===== config.mk =====
export PLATFORM = asap7
export DESIGN_NAME = seven_seg_scan_decoder
export DESIGN_NICKNAME = d
export VERILOG_FILES = /design/src/rtl/seg7_pkg.sv /design/src/rtl/seg7_pattern_decode.sv /design/src/rtl/seven_seg_scan_decoder.sv
export SDC_FILE = /design/constraint.sdc
export NUM_CORES = 1
export LEC_CHECK = 0
export BUFFER_PORTS_ARGS = -buffer_cell BUFx2_ASAP7_75t_R
export CELL_PAD_IN_SITES_DETAIL_PLACEMENT = 0
export CELL_PAD_IN_SITES_GLOBAL_PLACEMENT = 1
export CORE_ASPECT_RATIO = 2
export CORE_MARGIN = 0.75
export CORE_UTILIZATION = 49
export CORNER = WC
export DETAILED_ROUTE_END_ITERATION = 16
export PLACE_DENSITY = 0.83
export SYNTH_ARGS = -nofsm -noshare
export SYNTH_HDL_FRONTEND = slang
export SYNTH_HIERARCHICAL = 1
export SYNTH_MINIMUM_KEEP_SIZE = 0
export SYNTH_SLANG_ARGS = --single-unit
export TNS_END_PERCENT = 20

===== constraint.sdc =====
# times in ps, capacitances in fF
create_clock -name clk_100 -period 1295 [get_ports clk_100]
set_input_delay 259 -clock clk_100 [delete_from_list [all_inputs] [get_ports clk_100]]
set_output_delay 259 -clock clk_100 [all_outputs]
set_load 5 [all_outputs]

===== src/rtl/seg7_pkg.sv =====
// Shared seven-segment definitions: active-low {a..g} pattern type, hex code
// table and the scan-decoder FSM state encoding.
package seg7_pkg;

  typedef logic [6:0] seg7_code_t;

  typedef enum logic [1:0] {
    IDLE,
    SETTLE,
    HOLD
  } fsm_state_t;

  localparam seg7_code_t SEG_BLANK = 7'b1111111;

  // Index is the hex digit; entries are {CA,CB,CC,CD,CE,CF,CG}, active-low.
  localparam seg7_code_t HEX_TABLE [16] = '{
    7'b0000001,  // 0
    7'b1001111,  // 1
    7'b0010010,  // 2
    7'b0000110,  // 3
    7'b1001100,  // 4
    7'b0100100,  // 5
    7'b0100000,  // 6
    7'b0001111,  // 7
    7'b0000000,  // 8
    7'b0000100,  // 9
    7'b0001000,  // A
    7'b1100000,  // b
    7'b0110001,  // C
    7'b1000010,  // d
    7'b0110000,  // E
    7'b0111000   // F
  };

endpackage


===== src/rtl/seg7_pattern_decode.sv =====
// Combinational decode of an active-low segment pattern into a hex nibble.
// Blank and unrecognised patterns both yield nibble 0.
module seg7_pattern_decode
  import seg7_pkg::*;
(
  input  logic [6:0] pattern_i,
  output logic [3:0] nibble_o,
  output logic       is_blank_o,
  output logic       is_err_o
);

  logic hit;

  always_comb begin
    nibble_o   = '0;
    hit        = 1'b0;
    is_blank_o = (pattern_i == SEG_BLANK);
    for (int unsigned k = 0; k < 16; k++) begin
      if (pattern_i == HEX_TABLE[k]) begin
        nibble_o = 4'(k);
        hit      = 1'b1;
      end
    end
    is_err_o = !hit && !is_blank_o;
  end

endmodule


===== src/rtl/seven_seg_scan_decoder.sv =====
// Watches a multiplexed seven-segment display, captures each digit once its
// strobe and segments have been stable long enough, and publishes whole frames.
module seven_seg_scan_decoder
  import seg7_pkg::*;
#(
  parameter int unsigned SETTLE_CYCLES = 4,
  parameter int unsigned NUM_DIGITS    = 8
) (
  input  logic                      clk_100,
  input  logic                      reset,
  input  logic                      CA,
  input  logic                      CB,
  input  logic                      CC,
  input  logic                      CD,
  input  logic                      CE,
  input  logic                      CF,
  input  logic                      CG,
  input  logic                      DP,
  input  logic [NUM_DIGITS-1:0]     AN,
  output logic [4*NUM_DIGITS-1:0]   value,
  output logic [NUM_DIGITS-1:0]     dp_mask,
  output logic [NUM_DIGITS-1:0]     blank_mask,
  output logic [NUM_DIGITS-1:0]     err_mask,
  output logic                      frame_valid
);

  localparam int unsigned SW = 8 + NUM_DIGITS;

  logic [SW-1:0]           s_q, s_prev_q;
  fsm_state_t              state_q, state_d;
  logic [7:0]              cnt_q, cnt_d;
  logic [NUM_DIGITS-1:0]   seen_q, seen_d;
  logic [4*NUM_DIGITS-1:0] wval_q;
  logic [NUM_DIGITS-1:0]   wdp_q, wblank_q, werr_q;

  logic [6:0]            s_seg;
  logic                  s_dp_n;
  logic [NUM_DIGITS-1:0] s_an;
  logic                  one_hot, changed, capture, publish;
  logic [3:0]            dec_nibble;
  logic                  dec_blank, dec_err;

  assign s_seg   = s_q[SW-1 -: 7];
  assign s_dp_n  = s_q[NUM_DIGITS];
  assign s_an    = s_q[NUM_DIGITS-1:0];
  assign one_hot = $onehot(~s_an);
  assign changed = (s_q != s_prev_q);
  assign publish = &seen_q;

  seg7_pattern_decode u_decode (
    .pattern_i  (s_seg),
    .nibble_o   (dec_nibble),
    .is_blank_o (dec_blank),
    .is_err_o   (dec_err)
  );

  // The counter holds the number of identical samples seen so far, so the
  // first sample of a new value already counts as 1.
  always_comb begin
    state_d = state_q;
    cnt_d   = cnt_q;
    capture = 1'b0;
    case (state_q)
      IDLE: begin
        cnt_d = '0;
        if (one_hot) begin
          state_d = SETTLE;
          cnt_d   = 8'd1;
        end
      end
      SETTLE: begin
        if (!one_hot) begin
          state_d = IDLE;
          cnt_d   = '0;
        end else if (changed) begin
          cnt_d = 8'd1;
        end else begin
          cnt_d = 8'(cnt_q + 8'd1);
        end
      end
      HOLD: begin
        if (changed) begin
          state_d = one_hot ? SETTLE : IDLE;
          cnt_d   = one_hot ? 8'd1 : 8'd0;
        end
      end
      default: begin
        state_d = IDLE;
        cnt_d   = '0;
      end
    endcase
    if (state_d == SETTLE && cnt_d == 8'(SETTLE_CYCLES)) begin
      capture = 1'b1;
      state_d = HOLD;
    end
    seen_d = (publish ? '0 : seen_q) | (capture ? ~s_an : '0);
  end

  always_ff @(posedge clk_100 or posedge reset) begin
    if (reset) begin
      s_q         <= '0;
      s_prev_q    <= '0;
      state_q     <= IDLE;
      cnt_q       <= '0;
      seen_q      <= '0;
      wval_q      <= '0;
      wdp_q       <= '0;
      wblank_q    <= '0;
      werr_q      <= '0;
      value       <= '0;
      dp_mask     <= '0;
      blank_mask  <= '0;
      err_mask    <= '0;
      frame_valid <= 1'b0;
    end else begin
      s_q      <= {CA, CB, CC, CD, CE, CF, CG, DP, AN};
      s_prev_q <= s_q;
      state_q  <= state_d;
      cnt_q    <= cnt_d;
      seen_q   <= seen_d;
      for (int unsigned i = 0; i < NUM_DIGITS; i++) begin
        if (capture && !s_an[i]) begin
          wval_q[4*i +: 4] <= dec_nibble;
          wdp_q[i]         <= ~s_dp_n;
          wblank_q[i]      <= dec_blank;
          werr_q[i]        <= dec_err;
        end
      end
      frame_valid <= publish;
      if (publish) begin
        value      <= wval_q;
        dp_mask    <= wdp_q;
        blank_mask <= wblank_q;
        err_mask   <= werr_q;
      end
    end
  end

endmodule


==> impl_metrics.yaml, run 1 <==
clock_network:
  clock_path_buffers: 2
  hold_buffers: 0
  cts.repair.resized: 0
  cts_root_buffer: "BUFx8"
  cts_buffers: 17
  htree_levels: 4
  post_cts.repair.setup_buffers: 0
  clock_latency_ps: 114
  clkTransAtPathRegs_ps: 19
  clock_sinks: 163
  cts_tree: "built"
power_and_ir_drop:
  swShare: 0.267
  peakVddDrop_mv: 1.44
  leakage_nw: 1470
  power.net_switching_mw: 0.0584
  seqPwrFrac: 0.327
  power_frac_comb: 0.065
  clock_power_share: 0.608
  p_per_area_nw_per_um2: 1570
  p_int_mw: 0.159
route:
  wl_per_cell_um: 2.05
  drcViolationCount: 0
  drtAntennaViolNets: 0
  dr.pass1.iters: 4
  dr_total_vias: 8124
  viasPerCell: 6.91
  wl_mm: 2.41
  first_iter_violations: 189
critical_path:
  worstSetupPathType: "reg -> reg"
  r2r_slack_ps: 399
  cp.arrival_ps: 973
  crit_end: "wval_q[2]"
  reg2reg_from: "s_q[0]"
  crit_path_frequent_cell: "OR4x1"
  startpoint: "s_q[0]"
  worstPathRequired_ps: 1372
  endpoint_kind: "flop"
  max_stage_delay_ps: 127
  crit_chain: "XOR2x2 > OR4x1 > OR5x1 > NOR3x1 > AO32x1 > OR4x1 > BUFx2 > OR5x2 > OA21x2"
  cpMaxStageDelayCell: "BUFx2"
  cp-start-kind: "flop"
  ff2ff_path_depth: 9
  timing.rr.end: "wval_q[2]"
  crit_fanout: 32
global_routing:
  grt_overflow: 0
  grt_pass1_wl_mm: 3.84
  grt_pass1_vias: 7309
  grt_use_total: 0.101
  grt_max_degree: 69
sta:
  fmax_ghz: 1.12
  slew_viol_final: 0
  relSlewSlack: 0.138
  rsz0062_at_grt: "no"
  min_period_ps: 896
  clock_skew_ps: 9.59
  whs_ps: 97.0
  setup-violations-final: 0
  tns_ps: 0
  finalHoldViolations: 0
  period_share: 0.692
  tightest_slew_ps: 276
synth:
  yosysSeqAreaShare: 0.514
  avgSynthCellArea_um2: 0.151
  synth_compound_area_frac: 0.142
  synth_comb_area_leader: "simple AND/OR/NAND/NOR gates"
  ys_types: 42
  syn_area_um2: 120
  yosys.area_share.simple: 0.211
  synth_fa_ha_area_frac: 0.00170
  synth_xor_area_frac: 0.0240
  syn_inst: 797
  ys_warn_count: 33
  ys_ff_latch: 163
floorplan:
  die_h_um: 23.7
  die_area_um2: 297
  rows: 81
  ioPinCount: 75
  die-width_um: 12.6
  start_util: 0.497
  core_area_um2: 242
place:
  portBuffers: 74
  dp_cells: 1144
  gp_congestion: 0.580
  dp_hpwl_mm: 1.75
finish:
  stdcell_count: 1176
  fin_nets: 1020
  antenna_cells: 0
  drive_gt1_frac: 0.291
  area_growth_pct: 15.9
run_status:
  status: "finished, final reports clean"
run:
  drv_cap: 0
min_path:
  min_path_type: "reg -> reg"
## cell usage after synthesis
| cell | instances | share of area |
|---|---|---|
| OA31x2 | 1 | 0.0018 |
| OA21x2 | 113 | 0.096 |
| OR5x2 | 7 | 0.0076 |
| TIEHIx1 | 1 | 0.00036 |
| AND3x1 | 9 | 0.0065 |
| OR5x1 | 61 | 0.059 |
| BUFx12f | 5 | 0.011 |
| AND5x1 | 1 | 0.00097 |
| DFFASRHQNx1 | 163 | 0.51 |
| AND2x2 | 9 | 0.0065 |
| BUFx3 | 5 | 0.0036 |
| FAx1 | 1 | 0.0017 |
| AO32x1 | 3 | 0.0029 |
| AO221x1 | 2 | 0.0024 |
| AO221x2 | 1 | 0.0013 |
| OA211x2 | 7 | 0.0068 |
| OR3x2 | 1 | 0.00085 |
| AOI211x1 | 3 | 0.0044 |
| BUFx2 | 36 | 0.022 |
| XNOR2x2 | 2 | 0.0027 |
| OR3x1 | 82 | 0.060 |
| NOR2x1 | 9 | 0.0065 |
| OR2x4 | 1 | 0.00097 |
| AOI221x1 | 1 | 0.0017 |
| OR4x1 | 12 | 0.010 |
| OR2x2 | 9 | 0.0065 |
| AO211x2 | 1 | 0.0019 |
| OAI21x1 | 6 | 0.0058 |
| OA22x2 | 1 | 0.0012 |
| AOI21x1 | 4 | 0.0039 |
| NAND2x1 | 11 | 0.0080 |
| INVx1 | 161 | 0.059 |
| NAND3x1 | 1 | 0.0013 |
| AND4x1 | 8 | 0.0068 |
| BUFx6f | 4 | 0.0049 |
| BUFx4f | 2 | 0.0019 |
| AND5x2 | 9 | 0.022 |
| XOR2x2 | 16 | 0.021 |
| NOR3x1 | 4 | 0.0053 |
| AO21x1 | 17 | 0.012 |
| AND4x2 | 2 | 0.0019 |
| BUFx5 | 5 | 0.0049 |
## metal layers
layer  global-route usage  routed length, um  up-vias
M2                  0.203                744     4525
M7                      0                  0        -
M1                      -                  -     2988
M6                      0                  0        0
M4                 0.0206                203       82
M5                 0.0325                 93        0
M3                  0.235               1370      529
## how the worst min path moves through the flow
stage / startpoint / to / slack [ps] / cells past startpoint
after floorplan: s_q[15] / s_prev_q[15] / 85 / 1
after global placement: s_q[14] / s_prev_q[14] / 102 / 1
after detailed placement: s_q[14] / s_prev_q[14] / 105 / 1
after CTS: s_q[10] / s_prev_q[10] / 99 / 1
after global routing: s_q[10] / s_prev_q[10] / 104 / 1
final: s_q[14] / s_prev_q[14] / 97 / 1
## cell families (layout without fill, tap and decap cells)
logic type | Yosys count | after routing
buf+inv | 218 | 273
compound gates | 160 | 160
flops | 163 | 163
simple gates | 236 | 236
fa+ha+maj | 1 | 1
other cells | 1 | 163
xor+xnor | 18 | 18
## sequential cells by signal, indices dropped and copies added (netlist names)
signal,count
err_mask,8
wval_q,32
value,32
frame_valid,1
werr_q,8
cnt_q,8
blank_mask,8
s_prev_q,16
s_q,16
wdp_q,8
wblank_q,8
seen_q,8
state_q,2
dp_mask,8
## final cells by class
type                            count  area [um^2]
Fill cell                        1287          103
Sequential cell                   163         61.8
Clock buffer                       26         6.63
Tie cell                          163         7.13
Multi-Input combinational cell    415         45.6
Tap cell                          162         4.72
Timing Repair Buffer               80         5.93
Clock inverter                      6        0.496
Inverter                          161         7.10
## power groups by stage
stage          clock (mW)  combinational [mW]  sequential, mW
2_1_floorplan           0              0.0124          0.0727
3_3_place_gp            0              0.0141          0.0730
3_5_place_dp            0              0.0141          0.0730
4_1_cts             0.135              0.0141          0.0716
5_1_grt             0.139              0.0152          0.0717
6_report            0.133              0.0143          0.0716
## critical path: cells and delay by family (launching register included)
kind | cells | cell delay, ps
compound gates | 2 | 100
xor+xnor | 1 | 61
buf+inv | 1 | 127
flops | 1 | 122
simple gates | 5 | 442
## placed cells by master, fill, tap and decap left out, types with 4 or more instances in the layout
master | Yosys | layout
DFFASRHQNx1 | 163 | 163
TIEHIx1 | 1 | 163
INVx1 | 161 | 159
OA21x2 | 113 | 113
OR3x1 | 82 | 82
BUFx2 | 36 | 80
OR5x1 | 61 | 61
XOR2x2 | 16 | 16
AO21x1 | 17 | 16
BUFx16f | 0 | 16
OR4x1 | 12 | 12
NAND2x1 | 11 | 11
OR2x2 | 9 | 9
AND2x2 | 9 | 9
AND3x1 | 9 | 9
NOR2x1 | 9 | 9
AND5x2 | 9 | 9
AND4x1 | 8 | 8
OA211x2 | 7 | 7
OR5x2 | 7 | 7
OAI21x1 | 6 | 6
BUFx8 | 0 | 5
NOR3x1 | 4 | 4
AOI21x1 | 4 | 4
## through the flow
stage / utilization / total power, mW / area, um^2 / worst slack (ps)
3_5_place_dp: 0.546 / 0.0871 / 132 / 420
5_1_grt: 0.576 / 0.225 / 139 / 365
4_1_cts: 0.576 / 0.220 / 139 / 410
2_1_floorplan: - / 0.0851 / 127 / 254
3_3_place_gp: 0.546 / 0.0870 / 132 / 431
6_report: 0.576 / 0.219 / 139 / 399
Power figures use the tool's default switching activity.
==> run 2: changes to the inputs <==
--- a/config.mk
+++ b/config.mk
@@ -5,15 +5,16 @@
 export SDC_FILE = /design/constraint.sdc
 export NUM_CORES = 1
 export LEC_CHECK = 0
+export ABC_AREA = 1
 export BUFFER_PORTS_ARGS = -buffer_cell BUFx2_ASAP7_75t_R
 export CELL_PAD_IN_SITES_DETAIL_PLACEMENT = 0
 export CELL_PAD_IN_SITES_GLOBAL_PLACEMENT = 1
 export CORE_ASPECT_RATIO = 2
 export CORE_MARGIN = 0.75
-export CORE_UTILIZATION = 49
+export CORE_UTILIZATION = 50
 export CORNER = WC
 export DETAILED_ROUTE_END_ITERATION = 16
-export PLACE_DENSITY = 0.83
+export PLACE_DENSITY = 0.84
 export SYNTH_ARGS = -nofsm -noshare
 export SYNTH_HDL_FRONTEND = slang
 export SYNTH_HIERARCHICAL = 1
==> constraint.sdc (replaced) <==
# times in ps, capacitances in fF
create_clock -name clk_100 -period 845 [get_ports clk_100]
set_input_delay 169 -clock clk_100 [delete_from_list [all_inputs] [get_ports clk_100]]
set_output_delay 169 -clock clk_100 [all_outputs]
set_load 5 [all_outputs]
==> run 2 against run 1 <==
Sequential power is 55% higher. Register-to-register slack worse by 350 ps. First-iteration DRC count is 53% lower. Routed wire length is 14% lower. Sequential share of layout area fell by 2.1 points. Clock power rose by 57%. Core utilization is 2.1 points higher. Final cell count rose by 2.6%. Critical path type unchanged. Largest cell class unchanged.
==> impl_metrics.yaml, run 2 <==
synth:
  yosys_most_used_dff: "DFFASRHQNx1"
  ys_top_cells_by_count: "163 x DFFASRHQNx1, 147 x INVx1, 129 x OAI21x1"
  synth.most_common_cell: "DFFASRHQNx1"
  synth_top_area_cell: "DFFASRHQNx1"
  synth-async-reset-ratio: 1.00
  synth_area_leaders: "DFFASRHQNx1 50%, OAI21x1 12%, NOR2x1 6.9%, INVx1 5.2%, AO21x1 4.0%"
  avgSynthCellArea_um2: 0.156
  yosys.area.top_type_share: 0.501
  ys_types: 33
  ys_ff_latch: 163
  syn_area_um2: 123
  yosysSeqAreaShare: 0.501
  syn_inst: 791
  ys_warn_count: 33
place:
  dp_hpwl_mm: 1.54
  pre_cts_ws_ps: 57.8
  dp_cells: 1175
  portBuffers: 74
  gp_congestion: 0.572
critical_path:
  cp.arrival_ps: 866
  crit_family: "simple AND/OR/NAND/NOR gates"
  cp.depth: 15
  cp.buffers_inverters: 2
  max_stage_delay_ps: 123
  crit_path_frequent_cell: "OAI21x1"
  reg2reg_from: "s_q[1]"
  worstPathRequired_ps: 918
  endpoint_kind: "flop"
  crit_chain: "FAx1 > INVx1 > OAI21x1 > NAND3x1 > NOR2x2 > NAND2x2 > NOR2x2 > NAND2x2 > OAI21x1 > NAND2x1 > NOR2x1 > NAND3x2 > BUFx6f > OAI21x1 > OAI21x1"
  cp-start-kind: "flop"
  timing.rr.end: "werr_q[6]"
  worstSetupPathType: "reg -> reg"
  crit_fanout: 20
  cpMaxStageDelayCell: "FAx1"
  ff2ff_path_depth: 15
  crit_end: "werr_q[6]"
  startpoint: "s_q[1]"
  r2r_slack_ps: 52
sta:
  tns_ps: 0
  setup-violations-final: 0
  clock_skew_ps: 10.4
  tightest_slew_ps: 210
  relSlewSlack: 0.344
  min_period_ps: 793
  fmax_ghz: 1.26
  rsz0062_at_grt: "no"
  final.setup.worst_slack_ps: 52.2
  finalHoldViolations: 0
  period_share: 0.938
  slew_viol_final: 0
global_routing:
  grt_pass1_wl_mm: 3.47
  grt_max_degree: 84
  grt_use_total: 0.0906
  grt_pass1_vias: 6857
  grt_overflow: 0
route:
  wl_per_cell_um: 1.72
  dr_total_vias: 7101
  wl_m4_um: 149
  drcViolationCount: 0
  first_iter_violations: 88
  dr.pass1.iters: 3
  wl_mm: 2.08
  wl_m3_mm: 1.14
  drtAntennaViolNets: 0
  wl_m2_um: 746
  viasPerCell: 5.88
finish:
  final_cell_mix: "163 x DFFASRHQNx1, 163 x TIEHIx1, 146 x INVx1, 129 x OAI21x1, 97 x NOR2x1"
  postLayoutCoreUtil: 0.597
  area_growth_pct: 18.7
  stdcell_count: 1207
  ff_latch_area_um2: 61.8
  fin_nets: 1049
  nFillCells: 1282
  drive_gt1_frac: 0.201
  antenna_cells: 0
  top_regs: "value (32), wval_q (32)"
  multiInputGateArea_um2: 50.8
floorplan:
  core_area_um2: 245
  ioPinCount: 75
  die_area_um2: 299
  rows: 82
  die-width_um: 12.6
  die_h_um: 23.7
  start_util: 0.503
run:
  drv_cap: 0
clock_network:
  clock_latency_ps: 116
  clkTransAtPathRegs_ps: 19
  cts_buffers: 17
  cts_tree: "built"
  post_cts.repair.setup_buffers: 0
  clock_sinks: 163
  hold_buffers: 0
  cts_root_buffer: "BUFx8"
  clock_path_buffers: 2
  htree_levels: 4
  cts.repair.resized: 0
power_and_ir_drop:
  peakVddDrop_mv: 3.40
  leakage_nw: 1500
  p_per_area_nw_per_um2: 2400
run_status:
  status: "finished, final reports clean"
min_path:
  min_path_type: "in -> reg"
==> run 2: cell types whose count changed after synthesis, sizes merged, moves of 14 or more <==
cell   previous run  this run
BUF              57        26
AO21             17        56
OR3              83         0
NAND3             1        16
OAI21             6       129
XNOR2             2        16
NAND2            11        60
NOR2              9       110
OA21            113         0
OR5              68         0
==> run 2: area by class of cell <==
cell class	count	area share
Tie cell	163	0.0487
Timing Repair Buffer	84	0.0439
Multi-Input combinational cell	439	0.347
Sequential cell	163	0.422
Clock inverter	10	0.0113
Clock buffer	22	0.0430
Inverter	162	0.0513
Tap cell	164	0.0327
==> run 2: cell families (layout without fill, tap and decap cells) <==
family / Yosys count / in the layout / share of synthesized area
AND/OR/NAND/NOR: 206 / 206 / 0.189
AO/OA/AOI/OAI: 193 / 193 / 0.170
buffers and inverters: 188 / 278 / 0.0869
flip-flops: 163 / 163 / 0.501
XOR/XNOR: 39 / 39 / 0.0514
adder cells (fa/ha/maj): 1 / 1 / 0.00166
other: 1 / 163 / 0.000355
==> run 2: through the flow <==
step / power (mW) / cell area [um^2] / hold slack (ps)
finish: 0.351 / 146 / 56.1
global route: 0.362 / 146 / 49.3
floorplan: 0.140 / 130 / 79.0
CTS: 0.354 / 146 / 50.8
detailed placement: 0.144 / 138 / 83.2
global placement: 0.143 / 138 / 82.0
==> run 2: metal layers <==
metal	vias to the layer above	GRT usage	part of all wire
M7	-	0	0
M2	4036	0.196	0.36
M4	40	0.0276	0.072
M6	0	0	0
M3	309	0.195	0.55
M1	2716	-	-
M5	0	0.0231	0.018
==> run 2: how the worst min path moves through the flow <==
stage / from / endpoint / slack, ps / depth (start not counted)
after floorplan: seen_q[0] / seen_q[0] / 79 / 1
after global placement: seen_q[0] / seen_q[0] / 82 / 1
after detailed placement: seen_q[0] / seen_q[0] / 83 / 1
after CTS: CB / s_q[14] / 51 / 1
after global routing: CB / s_q[14] / 49 / 1
final: DP / s_q[8] / 56 / 1
==> run 2: where the power goes <==
part,internal (mW),switching [mW],leakage [nW]
combinational,0.00908,0.0209,1030
sequential,0.107,0.00291,314
clock,0.130,0.0791,154
==> run 3: changes to the inputs <==
--- a/config.mk
+++ b/config.mk
@@ -11,10 +11,10 @@
 export CELL_PAD_IN_SITES_GLOBAL_PLACEMENT = 1
 export CORE_ASPECT_RATIO = 2
 export CORE_MARGIN = 0.75
-export CORE_UTILIZATION = 50
+export CORE_UTILIZATION = 40
 export CORNER = WC
 export DETAILED_ROUTE_END_ITERATION = 16
-export PLACE_DENSITY = 0.84
+export PLACE_DENSITY = 0.7
 export SYNTH_ARGS = -nofsm -noshare
 export SYNTH_HDL_FRONTEND = slang
 export SYNTH_HIERARCHICAL = 1
==> run 3 against run 2 <==
Die area is 23% higher. Global-route usage down 0.71 points. Routed wire length rose by 15%. Clock-buffer cell count grew 5. Cell area did not move. Via count is 0.59% lower. Core utilization down 12 points. Sequential share of layout area is the same. Worst setup slack improved by 8.9 ps. Critical endpoint is now wval_q[21].
==> impl_metrics.yaml, run 3 (synthesized netlist as in run 2, its figures left out) <==
run_status:
  status: "finished, final reports clean"
critical_path:
  worstPathRequired_ps: 916
  cp.arrival_ps: 855
  endpoint_kind: "flop"
  worstSetupPathType: "reg -> reg"
  cp-start-kind: "flop"
  crit_fanout: 9
route:
  dr.pass1.iters: 4
  first_iter_violations: 92
  drtAntennaViolNets: 0
  drcViolationCount: 0
  viasPerCell: 5.75
  wl_per_cell_um: 1.94
  wl_mm: 2.38
  dr_total_vias: 7059
sta:
  min_period_ps: 784
  finalHoldViolations: 0
  fmax_ghz: 1.28
  clock_skew_ps: 10.6
  relSlewSlack: 0.217
  whs_ps: 54.0
  tns_ps: 0
  period_share: 0.928
  setup-violations-final: 0
  rsz0062_at_grt: "no"
  slew_viol_final: 0
  tightest_slew_ps: 251
floorplan:
  die-width_um: 13.9
  rows: 91
  start_util: 0.406
  die_h_um: 26.3
  die_area_um2: 366
  ioPinCount: 75
  core_area_um2: 304
clock_network:
  clock_sinks: 163
  hold_buffers: 0
  post_cts.repair.setup_buffers: 0
  htree_levels: 4
  cts_tree: "built"
  cts_root_buffer: "BUFx8"
  clock_path_buffers: 2
  cts_buffers: 17
  clkTransAtPathRegs_ps: 20
  cts.repair.resized: 0
  clock_latency_ps: 115
finish:
  stdcell_area_um2: 146
  postLayoutCoreUtil: 0.482
  fin_nets: 1051
  top_regs: "value (32), wval_q (32)"
  antenna_cells: 0
  area_growth_pct: 18.7
  drive_gt1_frac: 0.203
  final_cell_mix: "163 x DFFASRHQNx1, 163 x TIEHIx1, 146 x INVx1, 129 x OAI21x1, 97 x NOR2x1"
power_and_ir_drop:
  p_per_area_nw_per_um2: 2370
  leakage_nw: 1500
  power_mw: 0.347
  peakVddDrop_mv: 1.12
global_routing:
  grt_overflow: 0
  grt_pass1_vias: 6875
  grt_pass1_wl_mm: 3.71
  grt_max_degree: 82
  grt_use_total: 0.0835
min_path:
  min_path_type: "in -> reg"
run:
  drv_cap: 0
place:
  postPlaceCellArea_um2: 139
  dp_hpwl_mm: 1.80
  gp_congestion: 0.558
  portBuffers: 74
run 3: path summary, 6_finish.rpt:
check / end / from / depth (start not counted) / slack, ps
max reg2reg: wval_q[21] / s_q[1] / 13 / 61
max in group asynchronous: value[9] / reset / 3 / 552
min reg2reg: seen_q[1] / seen_q[1] / 1 / 85
min in group asynchronous: err_mask[7] / reset / 2 / 91
max: wval_q[21] / s_q[1] / 13 / 61
min: s_q[15] / CA / 1 / 54
run 3: final cells by class:
| class | count | area [um^2] |
|---|---|---|
| multi-input combinational | 439 | 50.8 |
| tie | 163 | 7.13 |
| tap | 182 | 5.31 |
| fill | 1601 | 157 |
| timing repair buffer | 86 | 6.58 |
| clock buffer | 27 | 6.60 |
| sequential | 163 | 61.8 |
| inverter | 162 | 7.51 |
| clock inverter | 5 | 0.671 |
run 3: metrics by stage:
stage / worst slack (ps) / std cells
2_1_floorplan: 82.1 / 953
3_3_place_gp: 86.3 / 1195
3_5_place_dp: 69.0 / 1195
4_1_cts: 60.1 / 1227
5_1_grt: 31.1 / 1227
6_report: 61.2 / 1227
run 3: where the power goes:
part | total [mW] | switching, mW | internal, mW
registers | 0.111 | 0.00284 | 0.108
logic | 0.0314 | 0.0212 | 0.00914
clock network | 0.205 | 0.0749 | 0.130
total | 0.347 | 0.0990 | 0.246
run 3: critical path, stage by stage (launching register included):
cell and delay (ps):
DFFASRHQNx1 108, FAx1 120, INVx1 47, OAI21x1 24
NAND3x1 40, NOR2x2 32, NAND2x2 28, NOR2x2 29
NAND2x2 36, OAI22x1 29, NOR2x1 36, AND2x2 111
NAND3x2 65, OAI21x1 29
run 3: routing by layer:
layer  routed length [um]  track usage  share of wire  vias up
M6                      0            0              0        0
M3                   1430        0.200           0.60      269
M1                      -            -              -     2717
M5                     58       0.0231          0.024        0
M7                      0            0              0        -
M2                    768        0.158           0.32     4020
M4                    118       0.0203          0.050       53
